**src/rtl/rf_write_arbiter.sv**
```systemverilog
// -----------------------------------------------------------------------------
// rf_write_arbiter
//
// Owns the single register-file write port and shares it between the pipeline
// write-back stage and an auxiliary multi-cycle unit. The pipeline has
// priority. Auxiliary results wait in a small FIFO and drain into idle
// write-back slots. A starvation guard stalls the pipeline for one cycle to
// force out an auxiliary result that has waited STARVE_LIMIT cycles.
//
// A pipeline write to address A marks every queued auxiliary entry for A as
// squashed. This keeps write-after-write ordering: the older auxiliary value
// must not overwrite the newer pipeline value. Squashed entries keep their
// FIFO slot and are popped later without a write.
//
// Ports
//   clk          rising-edge clock
//   reset        asynchronous, active-low reset
//   pipe_we      pipeline write-back request
//   pipe_waddr   pipeline destination register
//   pipe_wdata   pipeline write data
//   pipe_stall   pipeline must hold; pipe_* are ignored this cycle
//   aux_valid    auxiliary result valid
//   aux_waddr    auxiliary destination register
//   aux_wdata    auxiliary result data
//   aux_ready    FIFO can accept an entry (registered count < DEPTH)
//   rf_we        register-file write enable (registered)
//   rf_waddr     register-file write address (registered, held when idle)
//   rf_wdata     register-file write data (registered, held when idle)
//   aux_pending  FIFO occupancy, squashed entries included
// -----------------------------------------------------------------------------
module rf_write_arbiter #(
  parameter int DATA_W       = 16,
  parameter int ADDR_W       = 3,
  parameter int DEPTH        = 4,
  parameter int STARVE_LIMIT = 8
) (
  input  logic                     clk,
  input  logic                     reset,
  input  logic                     pipe_we,
  input  logic [ADDR_W-1:0]        pipe_waddr,
  input  logic [DATA_W-1:0]        pipe_wdata,
  output logic                     pipe_stall,
  input  logic                     aux_valid,
  input  logic [ADDR_W-1:0]        aux_waddr,
  input  logic [DATA_W-1:0]        aux_wdata,
  output logic                     aux_ready,
  output logic                     rf_we,
  output logic [ADDR_W-1:0]        rf_waddr,
  output logic [DATA_W-1:0]        rf_wdata,
  output logic [$clog2(DEPTH):0]   aux_pending
);

  localparam int PTR_W  = $clog2(DEPTH);
  localparam int CNT_W  = PTR_W + 1;
  localparam int WAIT_W = $clog2(STARVE_LIMIT + 1);

  typedef enum logic [0:0] {
    ST_NORMAL = 1'b0,
    ST_FORCE  = 1'b1
  } state_t;

  // FIFO storage
  logic [ADDR_W-1:0] q_addr [DEPTH];
  logic [DATA_W-1:0] q_data [DEPTH];
  logic [DEPTH-1:0]  q_sq;

  logic [PTR_W-1:0]  wr_ptr;
  logic [PTR_W-1:0]  rd_ptr;
  logic [CNT_W-1:0]  count;
  logic [WAIT_W-1:0] wait_cnt;
  logic [WAIT_W-1:0] wait_next;
  state_t            state;
  state_t            state_next;

  logic head_valid;
  logic head_sq;
  logic push;
  logic pop;
  logic grant_pipe;
  logic grant_aux;

  assign head_valid  = (count != '0);
  assign head_sq     = q_sq[rd_ptr];
  assign aux_ready   = reset & (count < CNT_W'(DEPTH));
  assign push        = aux_valid & aux_ready;
  assign pipe_stall  = (state == ST_FORCE);
  assign aux_pending = count;

  // Grant decision. A squashed head is popped as soon as it reaches the
  // front, whether or not the pipeline is writing, so it never blocks the
  // entries behind it.
  // NOTE: every signal written here gets a default first so no latch is inferred.
  always_comb begin
    grant_pipe = 1'b0;
    grant_aux  = 1'b0;
    pop        = 1'b0;
    if (state == ST_FORCE) begin
      pop       = head_valid;
      grant_aux = head_valid & ~head_sq;
    end else if (pipe_we) begin
      grant_pipe = 1'b1;
      pop        = head_valid & head_sq;
    end else if (head_valid) begin
      pop       = 1'b1;
      grant_aux = ~head_sq;
    end
  end

  // Starvation counter: counts cycles a live head is passed over and
  // saturates at the limit.
  always_comb begin
    wait_next = wait_cnt;
    if (pop) begin
      wait_next = '0;
    end else if (head_valid && !head_sq && wait_cnt != WAIT_W'(STARVE_LIMIT)) begin
      wait_next = wait_cnt + WAIT_W'(1);
    end
  end

  always_comb begin
    state_next = ST_NORMAL;
    if (state == ST_NORMAL && !pop && wait_next == WAIT_W'(STARVE_LIMIT)) begin
      state_next = ST_FORCE;
    end
  end

  // NOTE: sequential state uses non-blocking assignments so every register samples pre-edge values.
  always_ff @(posedge clk or negedge reset) begin
    if (!reset) begin
      wr_ptr   <= '0;
      rd_ptr   <= '0;
      count    <= '0;
      wait_cnt <= '0;
      state    <= ST_NORMAL;
      rf_we    <= 1'b0;
      rf_waddr <= '0;
      rf_wdata <= '0;
    end else begin
      if (push) wr_ptr <= wr_ptr + PTR_W'(1);
      if (pop)  rd_ptr <= rd_ptr + PTR_W'(1);
      case ({push, pop})
        2'b10:   count <= count + CNT_W'(1);
        2'b01:   count <= count - CNT_W'(1);
        default: count <= count;
      endcase
      wait_cnt <= wait_next;
      state    <= state_next;

      rf_we <= grant_pipe | grant_aux;
      if (grant_pipe) begin
        rf_waddr <= pipe_waddr;
        rf_wdata <= pipe_wdata;
      end else if (grant_aux) begin
        rf_waddr <= q_addr[rd_ptr];
        rf_wdata <= q_data[rd_ptr];
      end
    end
  end

  // Squash marking. The push to wr_ptr is assigned last so an entry
  // enqueued in the same cycle as a matching pipeline write stays live.
  always_ff @(posedge clk or negedge reset) begin
    if (!reset) begin
      q_sq <= '0;
    end else begin
      for (int i = 0; i < DEPTH; i++) begin
        if (grant_pipe && q_addr[i] == pipe_waddr) q_sq[i] <= 1'b1;
      end
      if (push) q_sq[wr_ptr] <= 1'b0;
    end
  end

  // NOTE: the payload array is not reset; a slot is only read after a push has written it.
  always_ff @(posedge clk) begin
    if (push) begin
      q_addr[wr_ptr] <= aux_waddr;
      q_data[wr_ptr] <= aux_wdata;
    end
  end

endmodule

```
**config.mk**
```make
export PLATFORM = asap7
export DESIGN_NAME = rf_write_arbiter
export DESIGN_NICKNAME = d
export VERILOG_FILES = /design/src/rtl/rf_write_arbiter.sv
export SDC_FILE = /design/constraint.sdc
export NUM_CORES = 1
export LEC_CHECK = 0
export ABC_AREA = 0
export BUFFER_PORTS_ARGS = -buffer_cell BUFx4_ASAP7_75t_R
export CELL_PAD_IN_SITES_DETAIL_PLACEMENT = 0
export CELL_PAD_IN_SITES_GLOBAL_PLACEMENT = 1
export CORE_UTILIZATION = 35
export CORNER = TC
export DETAILED_ROUTE_END_ITERATION = 16
export GPL_ROUTABILITY_DRIVEN = 0
export PLACE_DENSITY = 0.62
export SYNTH_ARGS = -nofsm -noshare
export SYNTH_HDL_FRONTEND = slang
export SYNTH_SLANG_ARGS = --single-unit
export TNS_END_PERCENT = 10
```
**constraint.sdc**
```tcl
# times in ps, capacitances in fF
create_clock -name clk -period 360 [get_ports clk]
set_clock_uncertainty 15 [all_clocks]
set_input_delay 72 -clock clk [delete_from_list [all_inputs] [get_ports clk]]
set_output_delay 72 -clock clk [all_outputs]
set_load 0.5 [all_outputs]
```
==> results of run 1 <==
## cell usage after synthesis
master / n
DFFASRHQNx1_ASAP7_75t_R: 36
INVx2_ASAP7_75t_R: 1
AND3x1_ASAP7_75t_R: 24
NOR2x1_ASAP7_75t_R: 76
DFFHQNx1_ASAP7_75t_R: 76
AO221x1_ASAP7_75t_R: 16
AO21x1_ASAP7_75t_R: 91
OA21x2_ASAP7_75t_R: 29
AND4x1_ASAP7_75t_R: 1
OR4x1_ASAP7_75t_R: 7
AOI211x1_ASAP7_75t_R: 1
AOI22x1_ASAP7_75t_R: 1
NOR3x1_ASAP7_75t_R: 1
OR3x1_ASAP7_75t_R: 9
OAI21x1_ASAP7_75t_R: 18
INVx1_ASAP7_75t_R: 52
OA211x2_ASAP7_75t_R: 23
AOI221x1_ASAP7_75t_R: 2
AO22x1_ASAP7_75t_R: 3
AOI21x1_ASAP7_75t_R: 4
BUFx6f_ASAP7_75t_R: 1
AND2x2_ASAP7_75t_R: 4
AND2x4_ASAP7_75t_R: 1
OR2x2_ASAP7_75t_R: 21
BUFx3_ASAP7_75t_R: 2
XNOR2x2_ASAP7_75t_R: 19
TIEHIx1_ASAP7_75t_R: 1
NAND2x1_ASAP7_75t_R: 38
OAI22x1_ASAP7_75t_R: 1
BUFx2_ASAP7_75t_R: 38
NAND2x2_ASAP7_75t_R: 1
## cells by family after synthesis
logic type | after synthesis | share of synthesized area, %
AOI/OAI and AO/OA | 189 | 24.6
and+or+nand+nor | 183 | 20.3
other | 1 | 0.0544
xor gates and xnor gates | 19 | 3.79
buffers and inverters | 94 | 6.75
DFF | 112 | 44.5
## sequential cells by signal (all words and copies together), names as in the netlist
signal	count
aux_pending	3
pipe_stall	1
q_addr	12
q_data	64
q_sq	4
rd_ptr	2
rf_waddr	3
rf_wdata	16
rf_we	1
wait_cnt	4
wr_ptr	2
## final cells by class
class,instances,area [um2]
Timing Repair Buffer,81,8.46
Clock inverter,4,0.350
Multi-Input combinational cell,391,39.1
Sequential cell,112,35.8
Tie cell,36,1.57
Clock buffer,12,1.91
Tap cell,110,3.21
Inverter,53,2.33
Fill cell,1117,132
## worst paths after layout
path	from	to
max	rd_ptr[0]$_DFFE_PN0P_	rf_wdata[2]$_DFFE_PN0P_
min	aux_wdata[2]	q_data[2][2]$_DFFE_PP_
max reg2reg	rd_ptr[0]$_DFFE_PN0P_	rf_wdata[2]$_DFFE_PN0P_
min reg2reg	q_sq[1]$_DFF_PN0_	q_sq[1]$_DFF_PN0_
max in group asynchronous	reset	rf_wdata[14]$_DFFE_PN0P_
min in group asynchronous	reset	aux_pending[0]$_DFFE_PN0P_
## routing by layer
metal  global-route usage, %  up-vias  share of wire [%]
M7                         0        -                  0
M6                         0        0                  0
M5                      1.38        0                2.0
M4                      2.22       35                7.3
M3                      12.4      234                 44
M2                      18.0     2915                 47
M1                         -     2142                  -
## power groups by stage
stage	combinational [mW]	sequential, mW	clock [mW]
after floorplan	0.826	0.837	0
after global placement	0.981	0.852	0
after detailed placement	0.986	0.852	0
after CTS	0.989	0.835	0.244
after global routing	1.04	0.847	0.252
final	0.987	0.834	0.238
## metrics by stage
stage | power (mW) | cell area, um2 | cells | util, % | hold slack (ps)
floorplan | 1.66 | 81.9 | 633 | - | 35.8
global placement | 1.83 | 90.5 | 783 | 40.3 | 44.3
detailed placement | 1.84 | 90.5 | 783 | 40.3 | 44.3
CTS | 2.07 | 92.8 | 799 | 41.3 | 10.5
global route | 2.14 | 92.8 | 799 | 41.3 | 8.09
finish | 2.06 | 92.8 | 799 | 41.3 | 13.4
## critical path, delay by kind of cell, from the launching register on
family / cells / cell delay (ps)
flops: 1 / 91
simple gates: 1 / 38
buf+inv: 1 / 40
compound gates: 4 / 105
==> results_dict.tcl, run 1 <==
set metrics [dict create \
    grtUsageTotal_pct 6.91 \
    cp-start-kind "flop" \
    synth.yosys.warnings 1 \
    min_period_over_period_pct 99.1 \
    cts.path.max_buffers 2 \
    holdPathStages 2 \
    post_drt_wl_per_cell_um 2.07 \
    worst-setup-path-type "flop to flop" \
    critPathMaxStageDelay_ps 91 \
    slew_headroom_pct 45.3 \
    synth.avg_cell_area_um2 0.134 \
    finalMaxSlewViolations 0 \
    grt_remaining_overflow 0 \
    maximum_achievable_frequency_mhz 2800 \
    port_buffers 66 \
    core.rowCount 55 \
    switching_share_pct 34.3 \
    final_hold_vio_count 0 \
    ioPinCount 67 \
    route.detailed.vias_per_inst 6.67 \
    cts_resized 0 \
    end_kind "flop" \
    post-cts-setup-buffers 0 \
    yosysSeqAreaShare_pct 44.5 \
    syn-instance-count 598 \
    die_h_um 17.2 \
    netSwitchingPower_mw 0.707 \
    dp_hpwl_um 1150 \
    cts-htree-levels 3 \
    static-leakage-power_nw 68.9 \
    grt_setup_unrepaired "no" \
    setup_ws_ps 3.16 \
    antenna_cells_inserted 0 \
    dpl_worst_slack_ps 26.5 \
    worst-r2r-setup-slack_ps 3 \
    worstHoldPathType "input pin to flop" \
    detailroute.wirelength.m3_um 727 \
    clock_edge_transition_at_the_registers_on_the_reported_setup_and_hold_paths_ps 33 \
    post_synth_num_cell_types 31 \
    vias_in_the_first_global_route 4846 \
    layout.nets 726 \
    area.growth.synth_to_final_pct 15.4 \
    count_of_cells_along_the_worst_register_to_register_path 6 \
    period_minus_slack_ps 357 \
    synth-seq-cells 112 \
    fin_setup_tns_ps 0 \
    synth_top_area_share_pct 27.6 \
    syn_area_um2 80.4 \
    power_density_nw_per_um2 22200 \
    layout_commonest_cell "AO21x1_ASAP7_75t_R" \
    power.clock.fraction_pct 11.6 \
    grt_first_pass_wirelength_um 2600 \
    cts_tree "built" \
    cts.sinks 112 \
    cpMaxStageDelayCell "DFFASRHQNx1_ASAP7_75t_R" \
    netlist_top_cells_area "DFFHQNx1_ASAP7_75t_R 28%, DFFASRHQNx1_ASAP7_75t_R 17%, AO21x1_ASAP7_75t_R 9.9%, NOR2x1_ASAP7_75t_R 8.3%, NAND2x1_ASAP7_75t_R 4.1%" \
    p_int_mw 1.35 \
    grt_start_max_net_pins 61 \
    detail_route.drc_violations 0 \
    timing.critical_path.fanout_max 60 \
    crit_chain "BUFx6f, NAND2x1, OA211x2, AO221x1, OA21x2, AO21x1" \
    design.die.area_um2 294 \
    crit_path_required_time_ps 398 \
    cap_viol_max_count 0 \
    initial_utilization_pct 35.8 \
    yosysTopAreaCell "DFFHQNx1_ASAP7_75t_R" \
    post_route_cells_drive_above_1_share_pct 28.4 \
    dr_total_vias 5326 \
    setup_violations 0 \
    cts_hold_buf 0 \
    drt_iter0_drc 149 \
    die_w_um 17.2 \
    m2Wirelength_um 772 \
    most-common-layout-cells "91 x AO21x1_ASAP7_75t_R, 76 x NOR2x1_ASAP7_75t_R, 76 x DFFHQNx1_ASAP7_75t_R, 75 x BUFx4_ASAP7_75t_R, 52 x INVx1_ASAP7_75t_R" \
    wirelength_um 1650 \
    p_seq_share_pct 40.5 \
    outcome "finished clean" \
    antenna_violating_nets_post_route 0 \
    tritoncts.num_buffers 9 \
    arrival_ps 394 \
    power_frac_comb_pct 47.9 \
    worst_pin_slew_ps 175 \
    dr_wl_m4_um 120 \
    latest_clock_arrival_within_the_worst_skew_pair_ps 69 \
    cts_root_cell "BUFx4_ASAP7_75t_R" \
    core_area_um2 225 \
    detail_route.first_pass.iterations 4 \
    ir_worst_vdd_mv 5.80 \
]
No activity file was read; power rests on OpenSTA's default activity.
==> run 2: changes to the inputs <==
--- a/config.mk
+++ b/config.mk
@@ -5,15 +5,17 @@
 export SDC_FILE = /design/constraint.sdc
 export NUM_CORES = 1
 export LEC_CHECK = 0
-export ABC_AREA = 0
+export ABC_AREA = 1
 export BUFFER_PORTS_ARGS = -buffer_cell BUFx4_ASAP7_75t_R
 export CELL_PAD_IN_SITES_DETAIL_PLACEMENT = 0
 export CELL_PAD_IN_SITES_GLOBAL_PLACEMENT = 1
 export CORE_UTILIZATION = 35
 export CORNER = TC
+export CTS_CLUSTER_SIZE = 16
 export DETAILED_ROUTE_END_ITERATION = 16
 export GPL_ROUTABILITY_DRIVEN = 0
 export PLACE_DENSITY = 0.62
+export SETUP_SLACK_MARGIN = 5.0
 export SYNTH_ARGS = -nofsm -noshare
 export SYNTH_HDL_FRONTEND = slang
 export SYNTH_SLANG_ARGS = --single-unit
==> run 2 against run 1 <==
Net effect: sequential cell count unchanged; area after synthesis down 2.4%; register-to-register slack better by 21 ps; synthesized cell count down 3.5%; cell area down 2.4%; critical path depth up 2; via count down 1.8%; wire length down 2.8%; non-clock buffer count unchanged; hold slack worse by 0.99 ps; largest power group unchanged.
==> results_dict.tcl, run 2 <==
set metrics [dict create \
    outcome "finished clean" \
    utilization_pct 40.9 \
    ir_worst_vdd_mv 4.27 \
    count_of_cells_along_the_worst_register_to_register_path 8 \
    cp-startpoint "rd_ptr[1]$_DFFE_PN0P_" \
    post_synth_most_frequent_cells "170 x AO21x1_ASAP7_75t_R, 97 x NOR2x1_ASAP7_75t_R, 76 x DFFHQNx1_ASAP7_75t_R" \
    detail_route.drc_violations 0 \
    worst-setup-path-type "flop to flop" \
    layout_commonest_cell "AO21x1_ASAP7_75t_R" \
    fin_setup_tns_ps 0 \
    layout.nets 707 \
    reg2reg_from "rd_ptr[1]$_DFFE_PN0P_" \
    setup_violations 0 \
    most-common-layout-cells "170 x AO21x1_ASAP7_75t_R, 97 x NOR2x1_ASAP7_75t_R, 76 x DFFHQNx1_ASAP7_75t_R, 75 x BUFx4_ASAP7_75t_R, 37 x INVx1_ASAP7_75t_R" \
    die_h_um 17.0 \
    slew_headroom_pct 64.0 \
    worstHoldStart "aux_wdata[4]" \
    initial_utilization_pct 35.5 \
    port_buffers 66 \
    ioPinCount 67 \
    post_drt_wl_per_cell_um 2.06 \
    post-cts-setup-buffers 0 \
    cts.sinks 112 \
    grt_start_max_net_pins 41 \
    route.detailed.vias_per_inst 6.70 \
    post_synth_xor_area_fraction_pct 3.68 \
    grt_setup_unrepaired "no" \
    yosysTopAreaCell "DFFHQNx1_ASAP7_75t_R" \
    synth-compound-area-share_pct 27.7 \
    syn-instance-count 577 \
    timing.critical_path.fanout_max 20 \
    cts_root_cell "BUFx4_ASAP7_75t_R" \
    holdPathStages 2 \
    synth_top_area_share_pct 28.2 \
    largest_reg_flops 64 \
    timing.hold.worst_endpoint "q_data[2][4]$_DFFE_PP_" \
    dp_hpwl_um 1080 \
    final_hold_vio_count 0 \
    grt_first_pass_wirelength_um 2530 \
    tritoncts.num_buffers 9 \
    design.die.area_um2 288 \
    yosysSeqAreaShare_pct 45.6 \
    setup_ws_ps 23.9 \
    syn_area_um2 78.5 \
    period_minus_slack_ps 336 \
    area.growth.synth_to_final_pct 15.4 \
    largestRegisters "q_data x64, rf_wdata x16, q_addr x12" \
    maximum_achievable_frequency_mhz 2980 \
    cts-htree-levels 3 \
    post_synthesis_async_set_or_reset_flop_share_pct 32.1 \
    post_route_cells_drive_above_1_share_pct 18.7 \
    cts.path.max_buffers 2 \
    grtUsageTotal_pct 6.96 \
    clock_edge_transition_at_the_registers_on_the_reported_setup_and_hold_paths_ps 35 \
    dr_total_vias 5228 \
    grt_remaining_overflow 0 \
    post_synth_num_cell_types 28 \
    arrival_ps 388 \
    yosys.area_share.simple_pct 16.4 \
    worstHoldPathType "input pin to flop" \
    synth.avg_cell_area_um2 0.136 \
    antenna_violating_nets_post_route 0 \
    post-synth-top-count-cell "AO21x1_ASAP7_75t_R" \
    vias_in_the_first_global_route 4975 \
    post_synth_fa_ha_maj_area_fraction_pct 0 \
    worst-r2r-setup-slack_ps 24 \
    synth-seq-cells 112 \
    min_period_over_period_pct 93.4 \
    reg2reg_to "rf_waddr[2]$_DFFE_PN0P_" \
    power_density_nw_per_um2 22100 \
    dpl_worst_slack_ps 24.4 \
    synth.yosys.warnings 1 \
    detail_route.first_pass.iterations 4 \
    cts_resized 0 \
    cts_hold_buf 0 \
    die_w_um 17.0 \
    static-leakage-power_nw 64.6 \
    netlist_top_cells_area "DFFHQNx1_ASAP7_75t_R 28%, AO21x1_ASAP7_75t_R 19%, DFFASRHQNx1_ASAP7_75t_R 17%, NOR2x1_ASAP7_75t_R 11%, OAI21x1_ASAP7_75t_R 3.6%" \
    cp-start-kind "flop" \
    end_kind "flop" \
    combinational_family_with_the_most_area_after_synthesis "compound AO/OA/AOI/OAI gates" \
    cap_viol_max_count 0 \
    drt_iter0_drc 99 \
    core_area_um2 221 \
    top_register "q_data" \
    core.rowCount 55 \
    wirelength_um 1610 \
    synth_flop_cell "DFFHQNx1_ASAP7_75t_R" \
    worst_pin_slew_ps 115 \
    antenna_cells_inserted 0 \
    latest_clock_arrival_within_the_worst_skew_pair_ps 69 \
    finalMaxSlewViolations 0 \
    cts_tree "built" \
    crit_path_required_time_ps 412 \
]
[run 2: cell types whose count changed after synthesis, sizes merged, moves of 19 or more]
cell	delta
AO21	+79
OA21	-28
OA211	-23
NOR2	+21
OR2	-21
AND3	-19
[run 2: power by group]
group,switching [mW],total (mW),internal [mW]
Combinational,0.428,0.939,0.510
Clock,0.127,0.221,0.0944
Sequential,0.151,0.838,0.686
[run 2: final cells by class]
cell class / instances / area (um2)
clock buffers: 12 / 1.63
clock inverters: 4 / 0.612
fillers: 1120 / 131
inverters: 39 / 1.75
multi-input cells: 386 / 37.5
flip-flops and latches: 112 / 35.8
well taps: 110 / 3.21
tie cells: 36 / 1.57
repair buffers: 81 / 8.46
[run 2: kinds of logic after synthesis]
family                 after synthesis
AO/OA/AOI/OAI                      226
XOR/XNOR                            18
buffers and inverters               78
flip-flops                         112
other                                1
AND/OR/NAND/NOR                    142
[run 2: layer usage]
| layer | up-vias | GRT usage [%] | wire length (um) |
|---|---|---|---|
| M7 | - | 0 | 0 |
| M6 | 0 | 0 | 0 |
| M5 | 0 | 2.25 | 50 |
| M4 | 47 | 1.61 | 105 |
| M3 | 200 | 12.5 | 703 |
| M2 | 2913 | 17.8 | 747 |
| M1 | 2068 | - | - |
[run 2: worst max-delay path: stages, from the launching register on]
cell,delay [ps]
DFFASRHQNx1_ASAP7_75t_R,84
INVx3_ASAP7_75t_R,32
NOR2x1_ASAP7_75t_R,23
NOR2x1_ASAP7_75t_R,22
OAI21x1_ASAP7_75t_R,36
NAND2x1_ASAP7_75t_R,21
BUFx3_ASAP7_75t_R,47
NOR2x1_ASAP7_75t_R,20
AO221x1_ASAP7_75t_R,33
[run 2: worst max-delay path by stage]
stage	endpoint	slack (ps)
3_3_place_gp	rf_waddr[1]$_DFFE_PN0P_	30
3_5_place_dp	rf_waddr[2]$_DFFE_PN0P_	24
2_1_floorplan	rf_wdata[1]$_DFFE_PN0P_	64
5_1_grt	rf_waddr[1]$_DFFE_PN0P_	12
6_report	rf_waddr[2]$_DFFE_PN0P_	24
4_1_cts	rf_waddr[1]$_DFFE_PN0P_	24
[run 2: per-stage QoR]
step	total power, mW	cell area [um2]	std cells	hold slack [ps]
CTS	2.01	90.6	780	10.9
global placement	1.79	88.3	764	41.5
floorplan	1.64	80.0	612	35.8
detailed placement	1.80	88.3	764	42.2
global route	2.08	90.6	780	6.96
finish	2.00	90.6	780	12.4
==> run 3: changes to the inputs <==
--- a/config.mk
+++ b/config.mk
@@ -15,6 +15,7 @@
 export DETAILED_ROUTE_END_ITERATION = 16
 export GPL_ROUTABILITY_DRIVEN = 0
 export PLACE_DENSITY = 0.62
+export REMOVE_ABC_BUFFERS = 1
 export SETUP_SLACK_MARGIN = 5.0
 export SYNTH_ARGS = -nofsm -noshare
 export SYNTH_HDL_FRONTEND = slang
==> run 3 against run 2 <==
Net effect: combinational power increased by 0.7%; first-iteration DRC count rose by 36%; final cell count increased by 0.90%; hold slack better by 1.6 ps; power rose by 4.3%; setup slack worse by 2.0 ps; clock power up 34%; global-route usage grew 0.19 points; utilization increased by 0.52 points; register-to-register slack got worse by 2 ps; critical endpoint unchanged; largest power group unchanged; highest routed layer unchanged.
==> results_dict.tcl, run 3 (synthesis gave the netlist of run 2 again) <==
set metrics [dict create \
    outcome "finished clean" \
    post_drt_wl_per_cell_um 2.09 \
    period_minus_slack_ps 338 \
    grt_setup_unrepaired "no" \
    arrival_ps 374 \
    cts_hold_buf 0 \
    largestRegisters "q_data x64, rf_wdata x16, q_addr x12" \
    cts.sinks 112 \
    worst_pin_slew_ps 118 \
    detail_route.first_pass.iterations 3 \
    setup_violations 0 \
    end_kind "flop" \
    antenna_violating_nets_post_route 0 \
    cap_viol_max_count 0 \
    route.detailed.vias_per_inst 6.59 \
    grt_start_max_net_pins 41 \
    wirelength_um 1650 \
    dr_total_vias 5186 \
    detail_route.drc_violations 0 \
    cts_resized 0 \
    tritoncts.num_buffers 9 \
    slew_headroom_pct 63.2 \
    cts-htree-levels 3 \
    cts_tree "built" \
    min_period_over_period_pct 93.9 \
    design.die.area_um2 288 \
    crit_chain "BUFx6f, OAI21x1, NOR2x1, OAI21x1, NAND2x1, BUFx3, NOR2x1, AO221x1" \
    ioPinCount 67 \
    top_register "q_data" \
    cts.path.max_buffers 2 \
    static-leakage-power_nw 66.5 \
    multiInputGateArea_um2 37.5 \
    area.growth.synth_to_final_pct 16.9 \
    core.rowCount 55 \
    vias_in_the_first_global_route 5018 \
    grt_remaining_overflow 0 \
    grtUsageTotal_pct 7.15 \
    worst-setup-path-type "flop to flop" \
    layout_commonest_cell "AO21x1_ASAP7_75t_R" \
    antenna_cells_inserted 0 \
    port_buffers 66 \
    cp-start-kind "flop" \
    clock_edge_transition_at_the_registers_on_the_reported_setup_and_hold_paths_ps 33 \
    finalMaxSlewViolations 0 \
    latest_clock_arrival_within_the_worst_skew_pair_ps 68 \
    drt_iter0_drc 135 \
    die_h_um 17.0 \
    post_route_cells_drive_above_1_share_pct 19.5 \
    core_area_um2 221 \
    maximum_achievable_frequency_mhz 2960 \
    most-common-layout-cells "170 x AO21x1_ASAP7_75t_R, 97 x NOR2x1_ASAP7_75t_R, 76 x DFFHQNx1_ASAP7_75t_R, 75 x BUFx4_ASAP7_75t_R, 37 x INVx1_ASAP7_75t_R" \
    final_hold_vio_count 0 \
    initial_utilization_pct 35.5 \
    dp_hpwl_um 1130 \
    power_density_nw_per_um2 22700 \
    largest_reg_flops 64 \
    timing.critical_path.fanout_max 22 \
    die_w_um 17.0 \
    grt_first_pass_wirelength_um 2590 \
    cpMaxStageDelayCell "DFFASRHQNx1_ASAP7_75t_R" \
    utilization_pct 41.4 \
    layout.nets 714 \
    cts_root_cell "BUFx4_ASAP7_75t_R" \
    critPathMaxStageDelay_ps 76 \
    post-cts-setup-buffers 0 \
    crit_path_required_time_ps 396 \
    worstHoldPathType "input pin to flop" \
    post-layout-total-power_mw 2.08 \
    layout.area.seq_um2 35.8 \
    n_fill_cell 1116 \
    ir_worst_vdd_mv 4.55 \
]
## run 3: cell types whose count changed in the layout (fill, tap and decap cells not counted), sizes merged
cell,before,now
CKINVDC,1,0
INV,42,39
BUF,93,104
## run 3: path summary, 6_finish.rpt
check | startpoint | to | slack [ps] | cells after the start
worst max-delay path | rd_ptr[1]$_DFFE_PN0P_ | rf_waddr[2]$_DFFE_PN0P_ | 22 | 8
worst min-delay path | aux_wdata[12] | q_data[1][12]$_DFFE_PP_ | 14 | 2
worst max register to register | rd_ptr[1]$_DFFE_PN0P_ | rf_waddr[2]$_DFFE_PN0P_ | 22 | 8
worst min register to register | rf_wdata[5]$_DFFE_PN0P_ | rf_wdata[5]$_DFFE_PN0P_ | 40 | 1
max in group asynchronous | reset | rf_wdata[13]$_DFFE_PN0P_ | 274 | 2
min in group asynchronous | reset | rf_we$_DFF_PN0_ | 22 | 2
## run 3: routing by layer
layer,routed length [um],part of all wire [%],track usage [%],vias to the layer above
M5,41,2.5,2.04,0
M3,773,47,14.0,206
M4,110,6.7,1.76,43
M7,0,0,0,-
M1,-,-,-,2082
M6,0,0,0,0
M2,721,44,17.2,2855
## run 3: power breakdown
part / internal, mW / switching [mW] / total [mW]
logic: 0.518 / 0.428 / 0.946
clock network: 0.172 / 0.124 / 0.296
registers: 0.687 / 0.155 / 0.842
total: 1.38 / 0.707 / 2.08
## run 3: layout make-up
| class | count | area share, % |
|---|---|---|
| clock buffer | 16 | 3.29 |
| timing repair buffer | 88 | 9.63 |
| multi-input combinational | 386 | 40.9 |
| tap | 110 | 3.50 |
| tie | 36 | 1.72 |
| sequential | 112 | 39.0 |
| inverter | 39 | 1.91 |
## run 3: stage by stage
step	std cells	area (um2)	hold WS (ps)	setup TNS, ps	worst slack (ps)
after floorplan	573	76.7	35.8	-4879	-199
after global placement	771	88.7	41.4	0	30.5
after detailed placement	771	88.7	42.1	0	24.9
after CTS	787	91.7	11.8	0	20.6
after global routing	787	91.7	7.38	0	8.18
final	787	91.7	13.9	0	21.9
## run 3: critical path: cells and delay by family (launching register included)
kind,cells,cell delay (ps)
compound gates,3,98
simple gates,3,57
buf+inv,2,71
flops,1,76
